### config.mk
export PLATFORM = asap7
export DESIGN_NAME = text_overlay_engine
export DESIGN_NICKNAME = d
export VERILOG_FILES = /design/src/rtl/text_overlay_engine.sv
export SDC_FILE = /design/constraint.sdc
export NUM_CORES = 1
export LEC_CHECK = 0
export ABC_AREA = 0
export BUFFER_PORTS_ARGS = -buffer_cell BUFx3_ASAP7_75t_R
export CAP_MARGIN = 0
export CELL_PAD_IN_SITES_DETAIL_PLACEMENT = 1
export CELL_PAD_IN_SITES_GLOBAL_PLACEMENT = 1
export CORE_ASPECT_RATIO = 1.25
export CORE_MARGIN = 1
export CORE_UTILIZATION = 51
export CORNER = TC
export CTS_BUF_LIST = BUFx16f_ASAP7_75t_R
export DETAILED_ROUTE_END_ITERATION = 12
export PLACE_DENSITY = 0.87
export REMOVE_ABC_BUFFERS = 1
export SLEW_MARGIN = 40
export SYNTH_ARGS = -nofsm -noshare
export SYNTH_HDL_FRONTEND = slang
export SYNTH_SLANG_ARGS = --single-unit
### constraint.sdc
# times in ps, capacitances in fF
create_clock -name clk_i -period 1200 [get_ports clk_i]
set_input_delay 120 -clock clk_i [delete_from_list [all_inputs] [get_ports clk_i]]
set_output_delay 120 -clock clk_i [all_outputs]
set_load 0.5 [all_outputs]
### src/rtl/text_overlay_engine.sv
// Renders a row of N_CHARS glyphs from an external synchronous font ROM over a
// live pixel stream, with a fixed three-stage pipeline from in_* to out_*.
module text_overlay_engine #(
  parameter int H_ACTIVE     = 1280,
  parameter int V_ACTIVE     = 1024,
  parameter int GLYPH_W      = 16,
  parameter int GLYPH_H      = 32,
  parameter int N_CHARS      = 8,
  parameter int CODE_W       = 8,
  parameter bit SYNC_ACT_LOW = 1'b1,
  localparam int IDX_W  = (N_CHARS > 1) ? $clog2(N_CHARS) : 1,
  localparam int ROW_W  = (GLYPH_H > 1) ? $clog2(GLYPH_H) : 1,
  localparam int COL_W  = (GLYPH_W > 1) ? $clog2(GLYPH_W) : 1,
  localparam int ADDR_W = CODE_W + ROW_W
) (
  input  logic              clk_i,
  input  logic              reset_i,
  input  logic              in_hs_i,
  input  logic              in_vs_i,
  input  logic              in_de_i,
  input  logic [23:0]       in_rgb_i,
  input  logic              wr_en_i,
  input  logic [IDX_W-1:0]  wr_idx_i,
  input  logic [CODE_W-1:0] wr_code_i,
  input  logic [10:0]       pos_x_i,
  input  logic [10:0]       pos_y_i,
  input  logic [1:0]        mode_i,
  input  logic [23:0]       fg_rgb_i,
  input  logic [23:0]       bg_rgb_i,
  output logic [ADDR_W-1:0] rom_addr_o,
  input  logic [GLYPH_W-1:0] rom_q_i,
  output logic              out_hs_o,
  output logic              out_vs_o,
  output logic              out_de_o,
  output logic [23:0]       out_rgb_o
);

  localparam logic             SYNC_IDLE = SYNC_ACT_LOW;
  localparam logic [10:0]      X_MAX     = 11'(H_ACTIVE - 1);
  localparam logic [10:0]      Y_MAX     = 11'(V_ACTIVE - 1);
  localparam logic [11:0]      BOX_W     = 12'(N_CHARS * GLYPH_W);
  localparam logic [11:0]      BOX_H     = 12'(GLYPH_H);
  localparam logic [COL_W-1:0] COL_LAST  = COL_W'(GLYPH_W - 1);

  logic              vsAct;
  logic              frameLatch;
  logic              fallDe;
  logic              vsPrev_q;
  logic              dePrev_q;
  logic [10:0]       xCnt_q, xCnt_d;
  logic [10:0]       yCnt_q, yCnt_d;

  logic [CODE_W-1:0] shadow_q [N_CHARS];
  logic [CODE_W-1:0] active_q [N_CHARS];
  logic [10:0]       posX_q, posY_q;
  logic [1:0]        mode_q;
  logic [23:0]       fgRgb_q, bgRgb_q;

  logic [11:0]       xExt, yExt, xLo, yLo, dx, dy;
  logic              boxHit;
  logic [IDX_W-1:0]  charIdx;
  logic [COL_W-1:0]  col;
  logic [ROW_W-1:0]  row;
  logic [ADDR_W-1:0] romAddr_d, romAddr_q;

  logic              hs1_q, vs1_q, de1_q, hit1_q;
  logic [23:0]       rgb1_q;
  logic [COL_W-1:0]  col1_q;
  logic              hs2_q, vs2_q, de2_q, hit2_q;
  logic [23:0]       rgb2_q;
  logic [COL_W-1:0]  col2_q;

  logic              glyphBit;
  logic [23:0]       pix_d;
  logic              outHs_q, outVs_q, outDe_q;
  logic [23:0]       outRgb_q;

  assign vsAct      = (in_vs_i != SYNC_IDLE);
  assign frameLatch = vsAct && !vsPrev_q;
  assign fallDe     = dePrev_q && !in_de_i;

  always_comb begin
    xCnt_d = 11'd0;
    if (in_de_i) begin
      xCnt_d = (xCnt_q == X_MAX) ? xCnt_q : xCnt_q + 11'd1;
    end
    yCnt_d = yCnt_q;
    if (vsAct) begin
      yCnt_d = 11'd0;
    end else if (fallDe && (yCnt_q != Y_MAX)) begin
      yCnt_d = yCnt_q + 11'd1;
    end
  end

  // 12-bit compares so a box extending past the raster is clipped, not wrapped.
  always_comb begin
    xExt    = {1'b0, xCnt_q};
    yExt    = {1'b0, yCnt_q};
    xLo     = {1'b0, posX_q};
    yLo     = {1'b0, posY_q};
    dx      = xExt - xLo;
    dy      = yExt - yLo;
    boxHit  = in_de_i && (xExt >= xLo) && (xExt < xLo + BOX_W) &&
              (yExt >= yLo) && (yExt < yLo + BOX_H);
    charIdx = IDX_W'(dx >> COL_W);
    col     = COL_W'(dx);
    row     = ROW_W'(dy);
    romAddr_d = romAddr_q;
    if (boxHit) begin
      romAddr_d = ADDR_W'(active_q[charIdx]) * ADDR_W'(GLYPH_H) + ADDR_W'(row);
    end
  end

  // Working copies only move on the vsync edge so a frame is never torn.
  always_ff @(posedge clk_i) begin
    if (reset_i) begin
      vsPrev_q <= 1'b0;
      dePrev_q <= 1'b0;
      xCnt_q   <= 11'd0;
      yCnt_q   <= 11'd0;
      posX_q   <= 11'd0;
      posY_q   <= 11'd0;
      mode_q   <= 2'd0;
      fgRgb_q  <= 24'd0;
      bgRgb_q  <= 24'd0;
      for (int i = 0; i < N_CHARS; i++) begin
        shadow_q[i] <= '0;
        active_q[i] <= '0;
      end
    end else begin
      vsPrev_q <= vsAct;
      dePrev_q <= in_de_i;
      xCnt_q   <= xCnt_d;
      yCnt_q   <= yCnt_d;
      if (frameLatch) begin
        active_q <= shadow_q;
        posX_q   <= pos_x_i;
        posY_q   <= pos_y_i;
        mode_q   <= mode_i;
        fgRgb_q  <= fg_rgb_i;
        bgRgb_q  <= bg_rgb_i;
      end
      if (wr_en_i) begin
        shadow_q[wr_idx_i] <= wr_code_i;
      end
    end
  end

  always_comb begin
    glyphBit = rom_q_i[COL_LAST - col2_q];
    pix_d    = rgb2_q;
    if (hit2_q) begin
      case (mode_q)
        2'd1:    if (glyphBit) pix_d = fgRgb_q;
        2'd2:    pix_d = glyphBit ? fgRgb_q : bgRgb_q;
        2'd3:    if (glyphBit) pix_d = ~rgb2_q;
        default: pix_d = rgb2_q;
      endcase
    end
    if (!de2_q) begin
      pix_d = 24'd0;
    end
  end

  // S1 issues the ROM read, S2 waits for rom_q, S3 composites.
  always_ff @(posedge clk_i) begin
    if (reset_i) begin
      romAddr_q <= '0;
      hs1_q     <= SYNC_IDLE;
      vs1_q     <= SYNC_IDLE;
      de1_q     <= 1'b0;
      hit1_q    <= 1'b0;
      rgb1_q    <= 24'd0;
      col1_q    <= '0;
      hs2_q     <= SYNC_IDLE;
      vs2_q     <= SYNC_IDLE;
      de2_q     <= 1'b0;
      hit2_q    <= 1'b0;
      rgb2_q    <= 24'd0;
      col2_q    <= '0;
      outHs_q   <= SYNC_IDLE;
      outVs_q   <= SYNC_IDLE;
      outDe_q   <= 1'b0;
      outRgb_q  <= 24'd0;
    end else begin
      romAddr_q <= romAddr_d;
      hs1_q     <= in_hs_i;
      vs1_q     <= in_vs_i;
      de1_q     <= in_de_i;
      hit1_q    <= boxHit;
      rgb1_q    <= in_rgb_i;
      col1_q    <= col;
      hs2_q     <= hs1_q;
      vs2_q     <= vs1_q;
      de2_q     <= de1_q;
      hit2_q    <= hit1_q;
      rgb2_q    <= rgb1_q;
      col2_q    <= col1_q;
      outHs_q   <= hs2_q;
      outVs_q   <= vs2_q;
      outDe_q   <= de2_q;
      outRgb_q  <= pix_d;
    end
  end

  assign rom_addr_o = romAddr_q;
  assign out_hs_o   = outHs_q;
  assign out_vs_o   = outVs_q;
  assign out_de_o   = outDe_q;
  assign out_rgb_o  = outRgb_q;

endmodule

==> results of run 1 <==
==> power by group through the flow <==
stage                     Sequential, mW  Combinational (mW)  Clock (mW)
final                              0.356               0.132       0.227
after global routing               0.356               0.138       0.238
after CTS                          0.357               0.131       0.229
after detailed placement           0.367               0.131           0
after global placement             0.367               0.125           0
after floorplan                    0.365               0.113           0
==> flip-flops by register name, summed over array words and instances, names as in the netlist, 11 cells and up <==
register	cells
out_rgb_o	24
fgRgb_q	24
yCnt_q	11
active_q	64
bgRgb_q	24
rom_addr_o	13
xCnt_q	11
posX_q	11
shadow_q	64
rgb1_q	24
rgb2_q	24
posY_q	11
==> cell families (layout without fill, tap and decap cells) <==
group | after synthesis | count (layout) | share of synthesized area (%)
AOI/OAI and AO/OA | 436 | 436 | 23.6
buffers and inverters | 313 | 395 | 8.34
adders and majority gates | 15 | 15 | 1.01
xor gates and xnor gates | 27 | 27 | 1.94
DFF | 327 | 327 | 42.8
and+or+nand+nor | 558 | 558 | 22.3
==> path summary, 6_finish.rpt <==
path / depth (start not counted) / endpoint
setup / recovery: 12 / rom_addr_o[11]$_SDFFE_PP0P_
hold / removal: 1 / out_vs_o$_SDFF_PP1_
setup reg to reg: 12 / rom_addr_o[11]$_SDFFE_PP0P_
hold reg to reg: 1 / out_vs_o$_SDFF_PP1_
==> worst max-delay path, delay by kind of cell (launching register included) <==
family,cells,cell delay (ps)
flip-flops,1,67
adder cells (fa/ha/maj),3,108
buffers and inverters,2,42
AO/OA/AOI/OAI,3,96
AND/OR/NAND/NOR,4,158
==> synth_stat cells, types with 4 or more instances <==
library cell and n:
NAND2x1 226, AOI21x1 6, NAND3x1 8, AO31x2 7, OA21x2 4, DFFHQNx1 327
BUFx3 9, INVx1 169, AND2x2 89, MAJx2 11, AOI221x1 23, AO22x1 5
AO21x1 80, AO221x1 21, OA211x2 257, FAx1 4, BUFx4f 4, NOR2x1 62
OAI21x1 17, OR2x2 19, AOI22x1 4, XNOR2x2 17, OR3x1 97, OR4x1 10
XOR2x2 10, BUFx2 126, AND3x1 41
==> cell usage in the layout (no fill, tap or decap), types with 5 or more instances in the layout <==
master,netlist,final
INVx1,169,171
OR3x1,97,97
BUFx3,9,175
NAND3x1,8,8
NAND2x1,226,226
NOR2x1,62,62
OR4x1,10,10
OAI21x1,17,17
AND3x1,41,41
XOR2x2,10,10
AO221x1,21,21
BUFx16f,0,24
DFFHQNx1,327,326
AOI221x1,23,23
OA211x2,257,257
AO31x2,7,7
BUFx6f,3,12
AO22x1,5,5
AO21x1,80,80
MAJx2,11,11
XNOR2x2,17,17
AND2x2,89,89
AOI21x1,6,6
OR2x2,19,19
==> routing by layer <==
| metal | global-route usage, % | vias up |
|---|---|---|
| M4 | 1.92 | 108 |
| M2 | 23.4 | 8282 |
| M5 | 2.11 | 2 |
| M3 | 23.4 | 638 |
| M7 | 0 | - |
| M1 | - | 5864 |
| M6 | 0 | 0 |
==> layout make-up <==
cell class | count | share of cell area [%]
Sequential cell | 327 | 39.2
Inverter | 170 | 3.08
Clock buffer | 20 | 2.63
Clock inverter | 8 | 0.186
Tap cell | 172 | 2.06
Timing Repair Buffer | 197 | 8.12
Multi-Input combinational cell | 1036 | 44.8
==> stage by stage <==
step           hold WS [ps]  std cells  setup slack [ps]  cell area (µm²)
2_1_floorplan          45.7       1533              96.0              212
3_3_place_gp           46.3       1881               679              232
3_5_place_dp           46.8       1900               723              236
4_1_cts                43.4       1928               715              243
5_1_grt                44.7       1930               697              244
6_report               43.2       1930               716              244
==> flow_summary.json, run 1 <==
{
  "status": "finished, final reports clean",
  "multiInputGateArea_um2": 109,
  "worstPathRequired_ps": 1265,
  "crit_path_start": "xCnt_q[0]$_SDFFE_PP0N_",
  "hp-class": "flip-flop to flip-flop",
  "crit_fanout": 15,
  "num_vias": 14900,
  "drt_wl_total_mm": 4.68,
  "synthFlopType": "DFFHQNx1",
  "cp-start-kind": "flip-flop",
  "regArea_um2": 95.4,
  "row_count": 86,
  "post_cts_resized": 0,
  "gp_congestion": 0.536,
  "fillers": 2884,
  "critical_path_class": "flip-flop to flip-flop",
  "slew_viol_final": 0,
  "numCtsBuffers": 18,
  "io_buffers": 168,
  "regToRegStartpoint": "xCnt_q[0]$_SDFFE_PP0N_",
  "path_clk_slew_ps": 17,
  "clock.fmax_ghz": 2.07,
  "setup_viol": 0,
  "ir_drop_mv": 1.15,
  "slowest_stage": "NAND2x1",
  "dr.pass1.iters": 4,
  "power_frac_clock_pct": 31.7,
  "cts_buffer_depth": 3,
  "wl_m3_mm": 2.41,
  "dieArea_um2": 525,
  "cts-root-buf": "BUFx16f",
  "total_power_uw": 715,
  "yosysTopAreaCell": "DFFHQNx1",
  "area.growth.synth_to_final_pct": 9.23,
  "fin_setup_tns_ps": 0,
  "end_kind": "flip-flop",
  "p_leak_nw": 214,
  "synthArstFlopShare_pct": 0,
  "finClkSkew_ps": 8.95,
  "post-route-period-util_pct": 40.3,
  "clk_latency_ps": 75,
  "wl_m4_um": 369,
  "min_from": "vs2_q$_SDFF_PP1_",
  "grt_max_degree": 79,
  "seq_area_frac_synth_pct": 42.8,
  "grt_pass1_vias": 14400,
  "ctsHtreeMaxLevel": 1,
  "overflow": 0,
  "dp_hpwl_mm": 3.28,
  "hold_violations": 0,
  "power.switching_uw": 185,
  "track_usage_pct": 10.5,
  "drc_errors": 0,
  "drt-m2-wl_mm": 1.77,
  "core-area_um2": 433,
  "synth_area_um2": 223,
  "ys_ff_latch": 327,
  "rsz0062_at_grt": "no",
  "fp.dieW_um": 20.7,
  "grt_pass1_wl_mm": 7.33,
  "start_util_pct": 51.5,
  "avgViaCountPerCell": 7.72,
  "final_util_pct": 56.3,
  "max_slew_margin_pct": 46.0,
  "p_comb_share_pct": 18.5,
  "switching_share_pct": 25.8,
  "ys_warn_count": 1,
  "synth_cell_types": 43,
  "avgSynthCellArea_um2": 0.133,
  "cts_hold_buf": 0,
  "ant_nets": 0,
  "synth_top_area_share_pct": 42.8,
  "cp.arrival_ps": 548,
  "synth_area_leaders": "DFFHQNx1, OA211x2, NAND2x1",
  "diodes": 0,
  "syn_inst": 1676,
  "p_per_area_nw_per_um2": 2940,
  "worst_slew_pin_slew_ps": 173,
  "drtIter0Drc": 365,
  "wire_per_inst_um": 2.42,
  "reg2reg_slack_ps": 716,
  "top_layer": "M6",
  "cts_tree": "done",
  "p_int_uw": 530,
  "nets": 1883,
  "drive_gt1_share_pct": 36.7,
  "die_h_um": 25.4,
  "cp_slowest_stage_delay_ps": 77,
  "postCtsSetupBuffers": 0,
  "cp_cell_sequence": "AND2x2, FAx1, INVx1, FAx1, INVx1, MAJx2, AO21x1, NAND2x1, NAND2x1, OA211x2, OR3x1, AO32x1",
  "maxCapViolations": 0,
  "ios": 169,
  "min_period_ps": 484,
  "seqPwrFrac_pct": 49.8,
  "clkSinkCount": 327
}
(Power assumes the default switching activity.)
==> inputs of run 2 (changes only) <==
- CORE_UTILIZATION: 51 -> 48
- PLACE_DENSITY: 0.87 -> 0.82
- clock period: 1200 -> 505 ps (I/O delays scaled with it)
==> run 2 against run 1 <==
Sequential power increased by 140%. Worst setup slack worse by 670 ps. Routed wire length increased by 2.3%. Critical endpoint is now rom_addr_o[10]$_SDFFE_PP0P_. Largest cell class unchanged. Largest power group unchanged.
==> flow_summary.json, run 2 (synthesis gave the netlist of run 1 again) <==
{
  "status": "finished, final reports clean",
  "overflow": 0,
  "cp_cell_sequence": "AND2x2, FAx1, INVx1, FAx1, INVx1, MAJx2, MAJx2, AO21x1, AO21x1, AO211x2, OR2x2, OAI21x1",
  "wire_per_inst_um": 2.44,
  "cts_tree": "done",
  "cp.arrival_ps": 519,
  "ir_drop_mv": 2.51,
  "clkSinkCount": 327,
  "clock.fmax_ghz": 2.16,
  "holdWs_ps": 7.64,
  "critical_path_class": "flip-flop to flip-flop",
  "core-area_um2": 457,
  "drtIter0Drc": 379,
  "cts_hold_buf": 26,
  "ant_nets": 0,
  "cts-root-buf": "BUFx16f",
  "drc_errors": 0,
  "clk_latency_ps": 72,
  "dr.pass1.iters": 4,
  "post_cts_resized": 0,
  "postCtsSetupBuffers": 0,
  "setup_viol": 0,
  "crit_path_start": "xCnt_q[0]$_SDFFE_PP0N_",
  "end_kind": "flip-flop",
  "cp-start-kind": "flip-flop",
  "area.growth.synth_to_final_pct": 10.1,
  "worstPathRequired_ps": 562,
  "slowest_stage": "DFFHQNx1",
  "fin_ws_ps": 43.1,
  "fillers": 2972,
  "rsz0062_at_grt": "no",
  "start_util_pct": 48.8,
  "drive_gt1_share_pct": 37.9,
  "final_common_cell": "DFFHQNx1",
  "path_clk_slew_ps": 20,
  "dp_hpwl_mm": 3.23,
  "fin_setup_tns_ps": 0,
  "ios": 169,
  "whs_path_depth": 2,
  "dieArea_um2": 555,
  "ctsHtreeMaxLevel": 1,
  "grt_pass1_vias": 14500,
  "finClkSkew_ps": 6.85,
  "drt_wl_total_mm": 4.79,
  "p_leak_nw": 215,
  "post-route-period-util_pct": 91.5,
  "max_slew_margin_pct": 36.4,
  "row_count": 88,
  "io_buffers": 168,
  "min_from": "bg_rgb_i[12]",
  "worst_slew_pin_slew_ps": 203,
  "final_cell_mix": "DFFHQNx1, OA211x2, NAND2x1, BUFx3, INVx1",
  "regToRegStartpoint": "xCnt_q[0]$_SDFFE_PP0N_",
  "numCtsBuffers": 18,
  "cts_buffer_depth": 3,
  "die_h_um": 26.1,
  "gp_congestion": 0.550,
  "grt_pass1_wl_mm": 7.47,
  "multiInputGateArea_um2": 109,
  "track_usage_pct": 10.2,
  "crit_fanout": 10,
  "hold_violations": 0,
  "hp-class": "input pin to flip-flop",
  "maxCapViolations": 0,
  "cp_slowest_stage_delay_ps": 67,
  "avgViaCountPerCell": 7.61,
  "grt_max_degree": 111,
  "regArea_um2": 95.4,
  "p_per_area_nw_per_um2": 6990,
  "pre_cts_slack_ps": 43.6,
  "min_period_ps": 462,
  "rr_worst_depth": 12,
  "num_vias": 14900,
  "fp.dieW_um": 21.3,
  "slew_viol_final": 0,
  "diodes": 0,
  "nets": 1908,
  "reg.largest.list": "active_q (64), shadow_q (64)"
}
==> run 2: changes by cell type in the layout (fill, tap and decap cells not counted), sizes merged <==
cell  delta
BUF     +25
INV      +4
==> run 2: power breakdown <==
group,total [mW],switching (mW),internal (mW)
Combinational,0.322,0.148,0.174
Clock,0.553,0.271,0.282
Sequential,0.842,0.0315,0.810
Total,1.72,0.451,1.27
==> run 2: layout make-up <==
cell class | count | area share, %
tap | 176 | 2.09
clock buffer | 20 | 2.61
inverter | 170 | 3.05
timing repair buffer | 222 | 8.66
sequential | 327 | 38.8
multi-input combinational | 1036 | 44.4
clock inverter | 12 | 0.344
==> run 2: path summary, 6_finish.rpt <==
| check | end | slack, ps |
|---|---|---|
| worst max-delay path | rom_addr_o[10]$_SDFFE_PP0P_ | 43 |
| worst max register to register | rom_addr_o[10]$_SDFFE_PP0P_ | 43 |
| worst min-delay path | bgRgb_q[12]$_SDFFE_PP0P_ | 8 |
| worst min register to register | rgb2_q[22]$_SDFF_PP0_ | 44 |
==> run 2: routing by layer <==
layer	up-vias	global-route usage, %	wire length [µm]
M5	0	2.20	137
M6	0	0	0
M1	5919	-	-
M4	106	1.70	340
M2	8318	22.3	1800
M7	-	0	0
M3	596	22.9	2510
==> run 2: worst max-delay path: cells and delay by family (launching register included) <==
family                   cells  cell delay, ps
AND/OR/NAND/NOR              2              85
flip-flops                   1              67
buffers and inverters        2              41
AO/OA/AOI/OAI                4             113
adder cells (fa/ha/maj)      4             136
==> run 2: metrics by stage <==
stage | area (µm²) | utilization, % | power [mW] | instances
2_1_floorplan | 212 | - | 1.14 | 1533
3_3_place_gp | 234 | 51.2 | 1.17 | 1895
3_5_place_dp | 236 | 51.7 | 1.18 | 1904
4_1_cts | 245 | 53.7 | 1.72 | 1962
5_1_grt | 246 | 53.8 | 1.76 | 1963
6_report | 246 | 53.8 | 1.72 | 1963
==> inputs of run 3 (changes only) <==
- CORE_UTILIZATION: 48 -> 30
- PLACE_DENSITY: 0.82 -> 0.57
==> run 3 against run 2 <==
Critical endpoint is now rom_addr_o[5]$_SDFFE_PP0P_. Combinational power hardly changed. Routed wire length is 12% higher. Register-to-register slack better by 22 ps. Sequential power hardly changed. Power is 1.6% higher.
==> flow_summary.json, run 3 (synthesis gave the netlist of run 1 again) <==
{
  "crit_buf_inv": 3,
  "switching_share_pct": 26.7,
  "post_cts_resized": 0,
  "track_usage_pct": 7.42,
  "cp.arrival_ps": 507,
  "multiInputGateArea_um2": 109,
  "p_per_area_nw_per_um2": 7010,
  "cts_tree": "done",
  "start_util_pct": 30.3,
  "cts-root-buf": "BUFx16f",
  "power_frac_clock_pct": 33.1,
  "final_common_cell": "DFFHQNx1",
  "dr.pass1.iters": 5,
  "p_leak_nw": 215,
  "core-area_um2": 736,
  "p_comb_share_pct": 18.6,
  "num_vias": 15200,
  "dp_hpwl_mm": 3.63,
  "path_clk_slew_ps": 19,
  "wire_per_inst_um": 2.62,
  "hp-class": "input pin to flip-flop",
  "finClkSkew_ps": 8.01,
  "dieArea_um2": 857,
  "row_count": 112,
  "min_period_ps": 440,
  "ant_nets": 0,
  "grt_pass1_vias": 14500,
  "hold_violations": 0,
  "ios": 169,
  "seqPwrFrac_pct": 48.4,
  "avgViaCountPerCell": 7.41,
  "drtIter0Drc": 362,
  "postCtsSetupBuffers": 0,
  "numCtsBuffers": 20,
  "overflow": 0,
  "clkSinkCount": 327,
  "final_cell_mix": "DFFHQNx1, OA211x2, NAND2x1, BUFx3, INVx1",
  "drt_wl_total_mm": 5.38,
  "post-route-period-util_pct": 87.1,
  "cp_slowest_stage_delay_ps": 66,
  "clk_latency_ps": 75,
  "p_int_mw": 1.28,
  "gp_congestion": 0.557,
  "io_buffers": 168,
  "critical_path_class": "flip-flop to flip-flop",
  "regArea_um2": 95.4,
  "ir_drop_mv": 3.58,
  "crit_fanout": 7,
  "fp.dieW_um": 26.4,
  "cts_buffer_depth": 3,
  "cp-start-kind": "flip-flop",
  "holdWs_ps": 5.26,
  "grt_pass1_wl_mm": 8.13,
  "drc_errors": 0,
  "setup_viol": 0,
  "worst_slew_pin_slew_ps": 170,
  "cts_hold_buf": 57,
  "end_kind": "flip-flop",
  "reg.largest.list": "active_q (64), shadow_q (64)",
  "diodes": 0,
  "critPathTopFamily": "adder cells",
  "total_power_mw": 1.74,
  "slowest_stage": "DFFHQNx1",
  "area.growth.synth_to_final_pct": 11.6,
  "nets": 1948,
  "slew_viol_final": 0,
  "worstPathRequired_ps": 571,
  "maxCapViolations": 0,
  "max_slew_margin_pct": 46.8,
  "power.switching_uw": 466,
  "ctsHtreeMaxLevel": 1,
  "drive_gt1_share_pct": 39.0,
  "clock.fmax_ghz": 2.27,
  "rsz0062_at_grt": "no",
  "grt_max_degree": 90,
  "die_h_um": 32.5,
  "cp_cell_sequence": "AND2x2, FAx1, INVx1, FAx1, INVx1, MAJx2, MAJx2, AO21x1, AO21x1, AO211x2, BUFx3, NAND3x1, OAI21x1",
  "fillers": 3964,
  "status": "finished, final reports clean"
}
[run 3: changes by cell type in the layout (fill, tap and decap cells not counted), moves of 2 or more]
cell	before	now
BUFx6f	3	10
INVx5	3	1
INVx1	169	174
BUFx24	4	0
BUFx2	26	58
BUFx3	184	189
[run 3: metrics by stage]
stage	worst slack, ps	instances	cell area (µm²)	TNS [ps]	utilization (%)
after global placement	69.0	1955	236	0	32.1
final	64.9	2053	249	0	33.8
after floorplan	-531	1533	212	-85183	-
after CTS	66.7	2052	249	0	33.8
after detailed placement	65.0	1959	237	0	32.1
after global routing	40.1	2053	249	0	33.8
[run 3: metal layers]
metal  track usage [%]  vias to the layer above  wire length [µm]  share of wire (%)
M5                1.46                        0               141                2.6
M2                16.8                     8599              2230                 41
M6                   0                        0                 0                  0
M3                16.2                      523              2740                 51
M7                   0                        -                 0                  0
M4                1.23                       99               274                5.1
M1                   -                     6001                 -                  -
[run 3: worst paths after layout]
check                         startpoint                          to  slack, ps  cells past startpoint
setup / recovery  xCnt_q[0]$_SDFFE_PP0N_  rom_addr_o[5]$_SDFFE_PP0P_         65                     13
setup reg to reg  xCnt_q[0]$_SDFFE_PP0N_  rom_addr_o[5]$_SDFFE_PP0P_         65                     13
hold / removal              fg_rgb_i[18]    fgRgb_q[18]$_SDFFE_PP0P_          5                      2
hold reg to reg    rgb1_q[16]$_SDFF_PP0_       rgb2_q[16]$_SDFF_PP0_         43                      1
[run 3: final cells by class]
cell class	instances	share of cell area (%)
multi-input combinational	1036	43.8
sequential	327	38.3
timing repair buffer	260	9.07
inverter	170	3.01
clock buffer	21	2.71
tap	224	2.63
clock inverter	15	0.445
[run 3: worst register-to-register path, stage delays in order (launching register included)]
cell,delay [ps]
DFFHQNx1,66
AND2x2,34
FAx1,35
INVx1,22
FAx1,38
INVx1,19
MAJx2,33
MAJx2,29
AO21x1,27
AO21x1,26
AO211x2,29
BUFx3,32
NAND3x1,26
OAI21x1,17
[run 3: power by group through the flow]
stage          combinational, mW  sequential (mW)  clock (mW)
2_1_floorplan              0.268            0.867           0
3_3_place_gp               0.315            0.868           0
3_5_place_dp               0.317            0.868           0
4_1_cts                    0.327            0.845       0.591
5_1_grt                    0.341            0.844       0.614
6_report                   0.324            0.844       0.577
